**config.mk**
```make
export PLATFORM = ihp-sg13g2
export DESIGN_NAME = freq_edge_counter
export DESIGN_NICKNAME = d
export VERILOG_FILES = /design/src/rtl/freq_edge_counter.sv
export SDC_FILE = /design/constraint.sdc
export NUM_CORES = 1
export LEC_CHECK = 0
export BUFFER_PORTS_ARGS = -buffer_cell sg13g2_buf_2
export CAP_MARGIN = 5
export CELL_PAD_IN_SITES_DETAIL_PLACEMENT = 0
export CELL_PAD_IN_SITES_GLOBAL_PLACEMENT = 1
export CORE_MARGIN = 22
export CORE_UTILIZATION = 30
export DETAILED_ROUTE_END_ITERATION = 7
export PLACE_DENSITY_LB_ADDON = 0.1
export SKIP_LAST_GASP = 1
export SYNTH_ARGS = -nofsm -noshare
export SYNTH_HDL_FRONTEND = slang
export SYNTH_SLANG_ARGS = --single-unit
```
**constraint.sdc**
```tcl
create_clock -name clk -period 1.4 [get_ports clk]
set_input_delay 0.07 -clock clk [delete_from_list [all_inputs] [get_ports clk]]
set_output_delay 0.07 -clock clk [all_outputs]
set_load 0.01 [all_outputs]
```
**src/rtl/freq_edge_counter.sv**
```systemverilog
// Rising-edge counter over a fixed gate window of clk cycles. Each completed
// window publishes its (saturated) count on data_out with a one-cycle send_packet.
module freq_edge_counter #(
    parameter int GATE_CYCLES = 100_000_000,
    parameter int CNT_W       = 32,
    parameter int SYNC_STAGES = 2
) (
    input  logic        clk,
    input  logic        rst,
    input  logic        sig_in,
    input  logic        enable,
    output logic [31:0] data_out,
    output logic        send_packet,
    output logic        overflow,
    output logic        busy
);

    localparam int                GATE_W    = (GATE_CYCLES > 1) ? $clog2(GATE_CYCLES) : 1;
    localparam logic [GATE_W-1:0] GATE_LAST = GATE_W'(GATE_CYCLES - 1);
    localparam logic [CNT_W-1:0]  CNT_MAX   = {CNT_W{1'b1}};

    typedef enum logic [1:0] {
        IDLE   = 2'd0,
        GATE   = 2'd1,
        REPORT = 2'd2
    } state_t;

    state_t                 state_reg;
    logic [SYNC_STAGES-1:0] sync_reg;
    logic                   hist_reg;
    logic                   rise;
    logic [GATE_W-1:0]      gate_cnt_reg;
    logic [CNT_W-1:0]       edge_cnt_reg;
    logic [CNT_W-1:0]       edge_cnt_next;
    logic                   clip_reg;
    logic                   clip_next;
    logic                   at_max;

    // Synchronizer and history flop run in every state so the edge detector
    // is already settled when a window opens.
    always_ff @(posedge clk) begin
        if (rst) begin
            sync_reg <= '0;
            hist_reg <= 1'b0;
        end else begin
            sync_reg <= {sync_reg[SYNC_STAGES-2:0], sig_in};
            hist_reg <= sync_reg[SYNC_STAGES-1];
        end
    end

    always_comb begin
        rise          = sync_reg[SYNC_STAGES-1] & ~hist_reg;
        at_max        = (edge_cnt_reg == CNT_MAX);
        edge_cnt_next = edge_cnt_reg;
        if (rise && !at_max) begin
            edge_cnt_next = edge_cnt_reg + CNT_W'(1);
        end
        // Sticky for the window: any rise arriving at full scale was lost.
        clip_next = clip_reg | (rise & at_max);
    end

    assign busy = (state_reg != IDLE);

    always_ff @(posedge clk) begin
        if (rst) begin
            state_reg    <= IDLE;
            gate_cnt_reg <= '0;
            edge_cnt_reg <= '0;
            clip_reg     <= 1'b0;
            data_out     <= '0;
            send_packet  <= 1'b0;
            overflow     <= 1'b0;
        end else begin
            send_packet <= 1'b0;
            case (state_reg)
                IDLE: begin
                    if (enable) begin
                        state_reg    <= GATE;
                        gate_cnt_reg <= '0;
                        edge_cnt_reg <= '0;
                        clip_reg     <= 1'b0;
                    end
                end
                GATE: begin
                    if (!enable) begin
                        // Abort wins over window end; published result is kept.
                        state_reg <= IDLE;
                    end else if (gate_cnt_reg == GATE_LAST) begin
                        state_reg   <= REPORT;
                        send_packet <= 1'b1;
                        data_out    <= 32'(edge_cnt_next);
                        overflow    <= clip_next;
                    end else begin
                        gate_cnt_reg <= gate_cnt_reg + GATE_W'(1);
                        edge_cnt_reg <= edge_cnt_next;
                        clip_reg     <= clip_next;
                    end
                end
                REPORT: begin
                    if (enable) begin
                        state_reg    <= GATE;
                        gate_cnt_reg <= '0;
                        edge_cnt_reg <= '0;
                        clip_reg     <= 1'b0;
                    end else begin
                        state_reg <= IDLE;
                    end
                end
                default: begin
                    state_reg <= IDLE;
                end
            endcase
        end
    end

endmodule

```
==> results of run 1 <==
worst max-delay path, stage by stage, from the launching register on:
cell      delay, ns
dfrbpq_2       0.19
nand4_1        0.18
nor4_2         0.22
buf_2          0.15
nand3_1        0.13
buf_2          0.15
nor2_2         0.09
nand4_1        0.12
o21ai_1        0.06
repair_timing:
item	in CTS	in global routing
gates resized for setup	23	91
pin swaps	34	63
hold buffers	1	0
endpoints found under the setup margin	53	90
setup buffers	14	31
hold endpoints to repair	1	0
cells in the final DEF, fill, tap and decap left out, types with 6 or more instances in the layout:
cell and count:
nor3_1 23, nand3_1 34, nand2_2 11, mux2_1 11, xnor2_1 23, and4_1 6, buf_8 22, buf_4 18
buf_2 76, buf_16 18, and2_1 15, and4_2 6, inv_1 44, o21ai_1 66, buf_1 140, nand2_1 26
nor2_1 49, nor4_1 11, nand4_1 24, nor3_2 14, a21o_1 14, nor2b_1 7, nor4_2 18, nor2_2 9
dfrbpq_2 16, tiehi 99, dfrbpq_1 83, nand3b_1 6, a21oi_2 10, a21oi_1 35
metrics by stage:
stage                     std cells  TNS [ns]  utilization [%]  setup slack [ns]  hold slack, ns
after global routing            974     -3.17             42.3            -0.114           0.145
final                           974         0             42.3           0.00555           0.119
after floorplan                 746  -0.00782                -          -0.00782           0.160
after global placement          897     -1.80             36.9            -0.114           0.227
after CTS                       944    -0.170             40.1           -0.0236          0.0971
after detailed placement        897     -1.78             36.9            -0.103           0.228
logic make-up after synthesis:
group	Yosys count	synth area share, %
and+or+nand+nor	291	27.3
other	1	0.0711
AOI/OAI and AO/OA	129	12.1
DFF	99	47.5
xor gates and xnor gates	26	3.70
buffers and inverters	91	7.34
muxes	11	1.96
Yosys cell counts, types with 12 or more instances:
| library cell | n | area share [%] |
|---|---|---|
| nor3_1 | 36 | 3.2 |
| nand2_1 | 35 | 2.5 |
| and4_1 | 12 | 1.7 |
| dfrbpq_1 | 99 | 48 |
| xnor2_1 | 23 | 3.3 |
| nor4_1 | 24 | 2.6 |
| a21oi_1 | 44 | 3.9 |
| buf_2 | 13 | 1.2 |
| buf_1 | 40 | 2.8 |
| nor2_1 | 58 | 4.1 |
| inv_1 | 31 | 1.7 |
| nand3_1 | 34 | 3.0 |
| o21ai_1 | 66 | 5.9 |
| and2_1 | 18 | 1.6 |
| a21o_1 | 14 | 1.7 |
| nand4_1 | 24 | 2.6 |
power groups by stage:
stage	combinational, mW	clock, mW	sequential, mW
floorplan	0.106	0	3.88
global placement	0.179	0	3.88
detailed placement	0.180	0	3.88
CTS	0.188	2.76	3.84
global route	0.225	2.88	3.85
finish	0.199	2.67	3.85
worst min-delay path by stage:
stage | slack [ns] | to | from
floorplan | 0.16 | sync_reg[0] | sig_in
global placement | 0.23 | sync_reg[0] | sig_in
global route | 0.15 | data_out[31] | rst
detailed placement | 0.23 | sync_reg[0] | sig_in
CTS | 0.1 | gate_cnt_reg[19] | enable
finish | 0.12 | data_out[4] | rst
area by class of cell:
cell class | count | share of cell area (%)
multi-input cells | 457 | 35.3
flip-flops and latches | 99 | 34.5
repair buffers | 256 | 18.1
clock buffers | 19 | 5.40
tie cells | 99 | 5.08
inverters | 31 | 1.19
clock inverters | 13 | 0.500
per-layer routing:
layer	part of all wire, %	wire, um	track usage [%]
Metal2	57	13100	15.4
Metal3	42	9790	9.21
Metal4	1.2	266	0
Metal5	0	0	0
==> results by group, run 1 <==
Status
  • Outcome: finished, violations left
  • Failing checks: fanout limit

Yosys
  • Mean Syn Cell Area: between 15 and 20 um^2
  • YS warnings: 1
  • Synth Register Bits: 99
  • Seq/Total Area, Yosys: 47.5%
  • Mapped Cells: 648
  • Top_reg_cell synth: dfrbpq_1
  • Synth cell types: 35
  • Cell area after synthesis: 10200 um^2

Global route
  • Total GRT Usage: 5.98%
  • First-pass GRT wire length: approximately 36000 um
  • Vias in the first global route: 5458
  • Grt total ovfl: 0
  • Largest net degree at the start of global routing: 17
  • Initial antenna violation count: 0

Worst hold path
  • Type of the most critical hold path: input port to register
  • Hold Path Depth: 3

Final layout
  • Final Instance Area: 14100 um^2
  • Post-layout net count: 965
  • Register area: 4880 um^2
  • N_diodes: 0
  • Share of cells above drive strength 1: 23.2%
  • Area delta synth->final: 38.6%
  • Layout filler cell count: 2137
  • Area of the multi-input gates: approximately 5000 um^2

Detailed routing
  • Initial DRT Pass Iterations: 4
  • Routed wire per std cell: 23.7 um
  • Iteration-0 DRC Markers: 163
  • Drc violations: 0
  • Routed Wire Length: about 23000 um
  • Routed vias/inst: 5.48
  • Via count: 5339
  • Post-DRT Antenna Nets: 0

Setup path
  • Max FO, Critical Path: 6
  • Worst setup path endpoint: edge_cnt_reg[27]
  • Reg2reg path depth: 8
  • Critical Path Source: edge_cnt_reg[0]
  • CP endpoint kind: register
  • Critical path arrival: 1.57 ns
  • R2R Setup Slk: 0.006 ns
  • CP required: 1.57 ns
  • Crit start category: register
  • Crit Path Category: register to register
  • R2R Path End: edge_cnt_reg[27]
  • R2R Path Start: edge_cnt_reg[0]

Floorplanning
  • # rows: 48
  • Starting Density: 30.5%
  • IO Count: 39
  • Die H: 228 um
  • Core region area: ~33000 um^2
  • Die width: 228 um
  • Die Area: 52200 um^2
  • Tap Count: 0

Clock network
  • CTS tree: built
  • H-tree lvl count: 4
  • CTS Buffer Depth: 2
  • Skew-Pair Late Insertion Delay: 0.30 ns
  • Reg clk slew, reported paths: roughly 0.03 ns
  • Number of clock sinks: 99
  • Total CTS buffers: 17
  • CTS Root Cell: buf_8

Placement
  • Cell Area, Placed: 12300 um^2
  • IO Port Bufs: 38
  • Final Wtd Congestion: 0.471
  • Dpl hpwl: ~18000 um

Timing
  • # setup viols final: 0
  • FMAX: approximately 720 MHz
  • RSZ-0062 raised after global routing: yes
  • Max-fanout violation count: 1
  • Period utilisation layout: about 100%
  • Relative slew slack: 89.7%
  • Fin crit period: 1.39 ns
  • Max-slew violations: 0
  • Final hold violation count: 0
  • Layout Skew: ~0.0036 ns
  • Worst Max-Slew Pin Slew: 0.259 ns

Power and ir drop
  • Pwr/cell area: 475 nW/um^2
  • VDD IR max: 5.38 mV
  • Switching pwr: 1.05 mW
  • Switching share of total power: 15.7%
  • Internal power: about 5.7 mW
  • Sequential power share: 57.2%
  • Overall power: 6.72 mW
  • P_leak: about 1300 nW
  • Logic pwr share: 3.0%
  • Clock network power share: roughly two fifths

Flow run
  • Max Cap Viol: 0
(Power assumes the default switching activity.)
==> run 2: changes to the inputs <==
--- a/config.mk
+++ b/config.mk
@@ -12,7 +12,7 @@
 export CORE_MARGIN = 22
 export CORE_UTILIZATION = 30
 export DETAILED_ROUTE_END_ITERATION = 7
-export PLACE_DENSITY_LB_ADDON = 0.1
+export PLACE_DENSITY = 0.6
 export SKIP_LAST_GASP = 1
 export SYNTH_ARGS = -nofsm -noshare
 export SYNTH_HDL_FRONTEND = slang
==> run 2 against run 1 <==
Critical path type unchanged. Critical path depth up 1. Sequential cell count unchanged. The run ends with fanout limit, setup timing unresolved. Worst hold slack better by 0.055 ns. First-iteration DRC count up 21%.
==> results by group, run 2 (synthesized netlist as in run 1, its figures left out) <==
Clock network
  • Total CTS buffers: 17 (unchanged)
  • CTS Root Cell: buf_8
  • H-tree lvl count: 4 (unchanged)
  • Skew-Pair Late Insertion Delay: 0.31 ns (about the same)
  • Number of clock sinks: 99 (unchanged)
  • Reg clk slew, reported paths: 0.03 ns (about the same)
  • CTS tree: built
  • CTS Buffer Depth: 2 (unchanged)

Detailed routing
  • Routed Wire Length: 21900 um (-5.2%)
  • Initial DRT Pass Iterations: 4 (unchanged)
  • Via count: 5274 (-1.2%)
  • Routed wire per std cell: 23.3 um (-2.0%)
  • WL Metal2: 12300 um (-5.7%)
  • Iteration-0 DRC Markers: 197 (+21%)
  • Metal3 routed WL: 9320 um (-4.7%)
  • Routed vias/inst: 5.59 (+2.0%)
  • Post-DRT Antenna Nets: 0 (unchanged)
  • Drc violations: 0 (unchanged)
  • Metal4 routed WL: 277 um (+4.1%)

Power and ir drop
  • VDD IR max: 23.9 mV (+340%)
  • P_leak: 1290 nW (+1.8%)
  • Pwr/cell area: 486 nW/um^2 (+2.3%)
  • Overall power: 6.71 mW (-0.17%)

Setup path
  • Crit start category: register
  • Critical path arrival: 1.62 ns (+0.05 ns)
  • Critical Path Source: edge_cnt_reg[12]
  • R2R Path Start: edge_cnt_reg[12]
  • Max FO, Critical Path: 8 (+2)
  • Crit Path Category: register to register
  • CP required: 1.57 ns (about the same)
  • CP endpoint kind: register

Final layout
  • Most common cell after layout, fill and taps aside: buf_1
  • Post-Route Utilization: 41.3% (-1.0 points)
  • Area delta synth->final: 35.2%
  • Final Instance Area: 13800 um^2 (-2.4%)
  • Post-layout net count: 934 (-3.2%)
  • Most frequent cells in the layout: buf_1 (126), tiehi (99), dfrbpq_1 (90), o21ai_1 (66), buf_2 (58)
  • Share of cells above drive strength 1: 20.1% (-3.1 points)
  • N_diodes: 0 (unchanged)

Timing
  • Max-fanout violation count: 1 (unchanged)
  • Max-slew violations: 0 (unchanged)
  • Period utilisation layout: 103% (+3.8 points)
  • # setup viols final: 27 (+27)
  • Worst setup margin: -0.0480 ns (-0.0536 ns)
  • RSZ-0062 raised after global routing: yes
  • Worst Max-Slew Pin Slew: 0.278 ns (+0.0193 ns)
  • Layout Skew: 0.0203 ns (+0.0167 ns)
  • Final hold violation count: 0 (unchanged)
  • Relative slew slack: 88.9% (-0.77 points)
  • Setup TNS after final layout: -0.409 ns (-0.409 ns)
  • FMAX: 691 MHz (-3.7%)
  • Fin crit period: 1.45 ns (+0.0536 ns)

Global route
  • Grt total ovfl: 0 (unchanged)
  • Metal3 Use GR: 8.80% (-0.40 points)
  • Largest net degree at the start of global routing: 17 (unchanged)
  • Vias in the first global route: 5329 (-2.4%)
  • Total GRT Usage: 5.58% (-0.39 points)
  • Metal4 Resource Use GR: 0% (unchanged)
  • Grt Metal2 use: 14.1% (-1.3 points)
  • Initial antenna violation count: 0 (unchanged)
  • First-pass GRT wire length: 33700 um (-5.4%)
  • Most Used Layer, Global Route: Metal2

Placement
  • Dpl hpwl: 16900 um (-4.9%)
  • Cell Area, Placed: 12000 um^2 (-2.5%)
  • Worst slack, placed: -0.0944 ns (+0.00819 ns)
  • Final Wtd Congestion: 0.471 (about the same)
  • IO Port Bufs: 38 (unchanged)

Flow run
  • Max Cap Viol: 0 (unchanged)

Floorplanning
  • Starting Density: 30.5% (unchanged)
  • IO Count: 39 (unchanged)
  • # rows: 48 (unchanged)
  • Tap Count: 0 (unchanged)
  • Die Area: 52200 um^2 (unchanged)
  • Die width: 228 um (unchanged)
  • Core region area: 33400 um^2 (unchanged)
  • Die H: 228 um (unchanged)

Worst hold path
  • Min-delay src: enable
  • Type of the most critical hold path: input port to register

Status
  • Failing checks: fanout limit, setup timing
  • Outcome: finished, violations left
## run 2: cell count changes in the layout (fill, tap and decap cells not counted), sizes merged
| cell | previous run | this run |
|---|---|---|
| dlygate4sd3 | 1 | 2 |
| buf | 274 | 242 |
## run 2: final cells by class
class / instances / area [um^2]
fill: 2111 / 19600
multi-input combinational: 457 / 4940
sequential: 99 / 4870
timing repair buffer: 225 / 2270
clock buffer: 19 / 764
tie: 99 / 719
inverter: 31 / 171
clock inverter: 13 / 70.8
## run 2: repair_timing
action / in CTS / in global routing
endpoints found under the setup margin: 74 / 89
endpoints found under the hold margin: 1 / 0
setup buffers: 5 / 36
pin swaps: 6 / 47
resized for setup: 10 / 87
hold buffers: 2 / 0
## run 2: through the flow
step,instances,hold slack [ns]
detailed placement,868,0.228
global route,943,0.190
finish,943,0.175
CTS,907,0.131
global placement,868,0.229
floorplan,746,0.160
## run 2: power breakdown
| part | internal (mW) | switching (mW) | total, mW |
|---|---|---|---|
| logic | 0.0709 | 0.129 | 0.200 |
| clock network | 1.76 | 0.905 | 2.66 |
| registers | 3.84 | 0.00564 | 3.85 |
| total | 5.67 | 1.04 | 6.71 |
## run 2: metal layers
metal	share of wire [%]	up-vias
Metal1	-	2832
Metal2	56	2366
Metal3	43	76
Metal4	1.3	0
Metal5	0	-
## run 2: critical path, cell delays in order, from the launching register on
cell      delay [ns]
dfrbpq_2        0.18
nand4_1         0.19
nor4_2          0.22
buf_8           0.14
buf_1           0.07
and3_2          0.20
buf_1           0.10
nor4_1          0.05
nor3_2          0.11
nor3_2          0.05
## run 2: final timing paths
path	end	slack [ns]	cells past startpoint
hold / removal	gate_cnt_reg[18]	0.17	5
hold reg to reg	sync_reg[1]	0.26	1
setup / recovery	data_out[4]	-0.05	9
setup reg to reg	data_out[4]	-0.05	9
==> run 3: changes to the inputs <==
--- a/config.mk
+++ b/config.mk
@@ -10,9 +10,10 @@
 export CELL_PAD_IN_SITES_DETAIL_PLACEMENT = 0
 export CELL_PAD_IN_SITES_GLOBAL_PLACEMENT = 1
 export CORE_MARGIN = 22
-export CORE_UTILIZATION = 30
+export CORE_UTILIZATION = 45
+export CTS_BUF_LIST = sg13g2_buf_8
 export DETAILED_ROUTE_END_ITERATION = 7
-export PLACE_DENSITY = 0.6
+export PLACE_DENSITY = 0.84
 export SKIP_LAST_GASP = 1
 export SYNTH_ARGS = -nofsm -noshare
 export SYNTH_HDL_FRONTEND = slang
==> run 3 against run 2 <==
The run still ends with fanout limit, setup timing unresolved. Critical path depth is 1 lower. Critical endpoint is now edge_cnt_reg[5]. Worst hold slack better by 0.048 ns. Clock power decreased by 38%. Clock skew shrank 0.0098 ns. Non-clock buffer count up 7. Core utilization increased by 20 points. Register-to-register slack got worse by 0.04 ns. Maximum frequency decreased by 2.7%.
==> results by group, run 3 (synthesized netlist as in run 1, its figures left out) <==
Setup path
  • CP required: 1.51 ns (-0.06 ns)
  • Critical path arrival: 1.60 ns (-0.02 ns)
  • Sequence of cells on the critical path: nor4_2, and4_1, buf_2, and4_1, o21ai_1, buf_2, o21ai_1, a21o_1
  • Slowest cell delay on critical path: 0.21 ns (about the same)
  • Crit start category: register
  • Crit Path Category: register to register
  • CP endpoint kind: register
  • Critical-path top delay cell: and4_1
  • Max FO, Critical Path: 5 (-3)

Placement
  • Final Wtd Congestion: 0.497 (+5.6%)
  • Worst slack, placed: -0.0707 ns (+0.0237 ns)
  • Placed cell count: 867 (-0.12%)
  • Cell Area, Placed: 12000 um^2 (-0.48%)
  • IO Port Bufs: 38 (unchanged)
  • Dpl hpwl: 16200 um (-4.2%)

Clock network
  • Number of clock sinks: 99 (unchanged)
  • Total CTS buffers: 17 (unchanged)
  • CTS tree: built
  • CTS Root Cell: buf_8
  • Reg clk slew, reported paths: 0.03 ns (about the same)
  • H-tree lvl count: 4 (unchanged)
  • Skew-Pair Late Insertion Delay: 0.24 ns (-0.07 ns)
  • CTS Buffer Depth: 2 (unchanged)

Detailed routing
  • Initial DRT Pass Iterations: 4 (unchanged)
  • Routed wire per std cell: 23.2 um (-0.16%)
  • Drc violations: 0 (unchanged)
  • Routed Wire Length: 22000 um (+0.37%)
  • Via count: 5517 (+4.6%)
  • Iteration-0 DRC Markers: 329 (+67%)
  • WL Metal2: 11900 um (-3.9%)
  • Metal4 routed WL: 1080 um (+290%)
  • Top sig layer: Metal5
  • Metal3 routed WL: 9060 um (-2.9%)
  • Routed vias/inst: 5.82 (+4.1%)
  • Post-DRT Antenna Nets: 0 (unchanged)

Floorplanning
  • Die H: 195 um (-15%)
  • # rows: 39 (-19%)
  • Core region area: 22100 um^2 (-34%)
  • Tap Count: 0 (unchanged)
  • IO Count: 39 (unchanged)
  • Die Area: 37900 um^2 (-27%)
  • Die width: 195 um (-15%)
  • Starting Density: 46.1% (+16 points)

Timing
  • Final hold violation count: 0 (unchanged)
  • RSZ-0062 raised after global routing: yes
  • Max-slew violations: 0 (unchanged)
  • FMAX: 672 MHz (-2.7%)
  • Period utilisation layout: 106% (+2.9 points)
  • Worst setup margin: -0.0882 ns (-0.0402 ns)
  • Worst Max-Slew Pin Slew: 0.255 ns (-0.0232 ns)
  • Fin crit period: 1.49 ns (+0.0402 ns)
  • Relative slew slack: 89.8% (+0.92 points)
  • # setup viols final: 37 (+37%)
  • Worst hold slack: 0.223 ns (+0.0484 ns)
  • Layout Skew: 0.0105 ns (-0.00983 ns)
  • Max-fanout violation count: 1 (unchanged)

Final layout
  • N_diodes: 0 (unchanged)
  • Most frequent cells in the layout: buf_1 (123), tiehi (99), dfrbpq_1 (86), buf_2 (70), o21ai_1 (66)
  • Most common cell after layout, fill and taps aside: buf_1
  • Post-Route Utilization: 61.0% (+20 points)
  • Final Instance Area: 13500 um^2 (-2.1%)
  • Post-layout net count: 941 (+0.75%)
  • Finished Layout Cells: 948 (+0.53%)
  • Share of cells above drive strength 1: 22.9% (+2.7 points)
  • Area delta synth->final: 32.3%

Status
  • Outcome: finished, violations left
  • Failing checks: fanout limit, setup timing

Flow run
  • Max Cap Viol: 0 (unchanged)

Global route
  • Initial antenna violation count: 0 (unchanged)
  • First-pass GRT wire length: 33200 um (-1.5%)
  • Total GRT Usage: 7.38% (+1.8 points)
  • Grt total ovfl: 0 (unchanged)
  • Largest net degree at the start of global routing: 17 (unchanged)
  • Vias in the first global route: 5319 (-0.19%)

Power and ir drop
  • VDD IR max: 15.7 mV (-34%)
  • P_leak: 618 nW (-52%)
  • Pwr/cell area: 421 nW/um^2 (-13%)

Worst hold path
  • Type of the most critical hold path: input port to register
-- run 3: cell types whose count changed in the layout (fill, tap and decap cells not counted), sizes merged --
cell / before / now
buf: 242 / 248
dlygate4sd3: 2 / 1
-- run 3: per-stage QoR --
step / setup TNS, ns / power (mW)
final: -1.02 / 5.68
after global routing: -7.00 / 5.86
after CTS: -0.0281 / 5.70
after detailed placement: -0.933 / 4.05
after global placement: -0.0749 / 4.05
after floorplan: -0.00782 / 3.99
-- run 3: routing by layer --
metal | vias up | global-route usage, %
Metal1 | 2840 | -
Metal2 | 2489 | 18.9
Metal3 | 185 | 11.4
Metal4 | 3 | 0.105
Metal5 | - | 0
-- run 3: timing repair --
item / CTS / global route
pin swaps: 12 / 75
endpoints found under the setup margin: 42 / 89
hold buffers: 1 / 0
setup buffers: 9 / 42
gates resized for setup: 8 / 118
endpoints found under the hold margin: 1 / 0
-- run 3: power breakdown --
| group | total, mW | switching (mW) | internal [mW] |
|---|---|---|---|
| logic | 0.196 | 0.132 | 0.0639 |
| registers | 3.84 | 0.00558 | 3.84 |
| clock network | 1.64 | 0.727 | 0.913 |
| total | 5.68 | 0.864 | 4.82 |
-- run 3: layout make-up --
type / count / area, um^2
inverter: 31 / 169
tie: 99 / 719
fill: 1140 / 8650
clock buffer: 17 / 401
timing repair buffer: 232 / 2280
multi-input combinational: 457 / 4990
sequential: 99 / 4870
clock inverter: 13 / 70.8
-- run 3: path summary, 6_finish.rpt --
| kind | from | endpoint | slack (ns) | depth (start not counted) |
|---|---|---|---|---|
| worst max-delay path | gate_cnt_reg[8] | edge_cnt_reg[5] | -0.09 | 8 |
| worst min-delay path | enable | gate_cnt_reg[18] | 0.22 | 5 |
| worst max register to register | gate_cnt_reg[8] | edge_cnt_reg[5] | -0.09 | 8 |
| worst min register to register | sync_reg[0] | sync_reg[1] | 0.26 | 1 |
-- run 3: critical path: cells and delay by family, from the launching register on --
kind	cells	cell delay, ns
flops	1	0.19
simple gates	3	0.56
buf+inv	2	0.26
compound gates	3	0.36
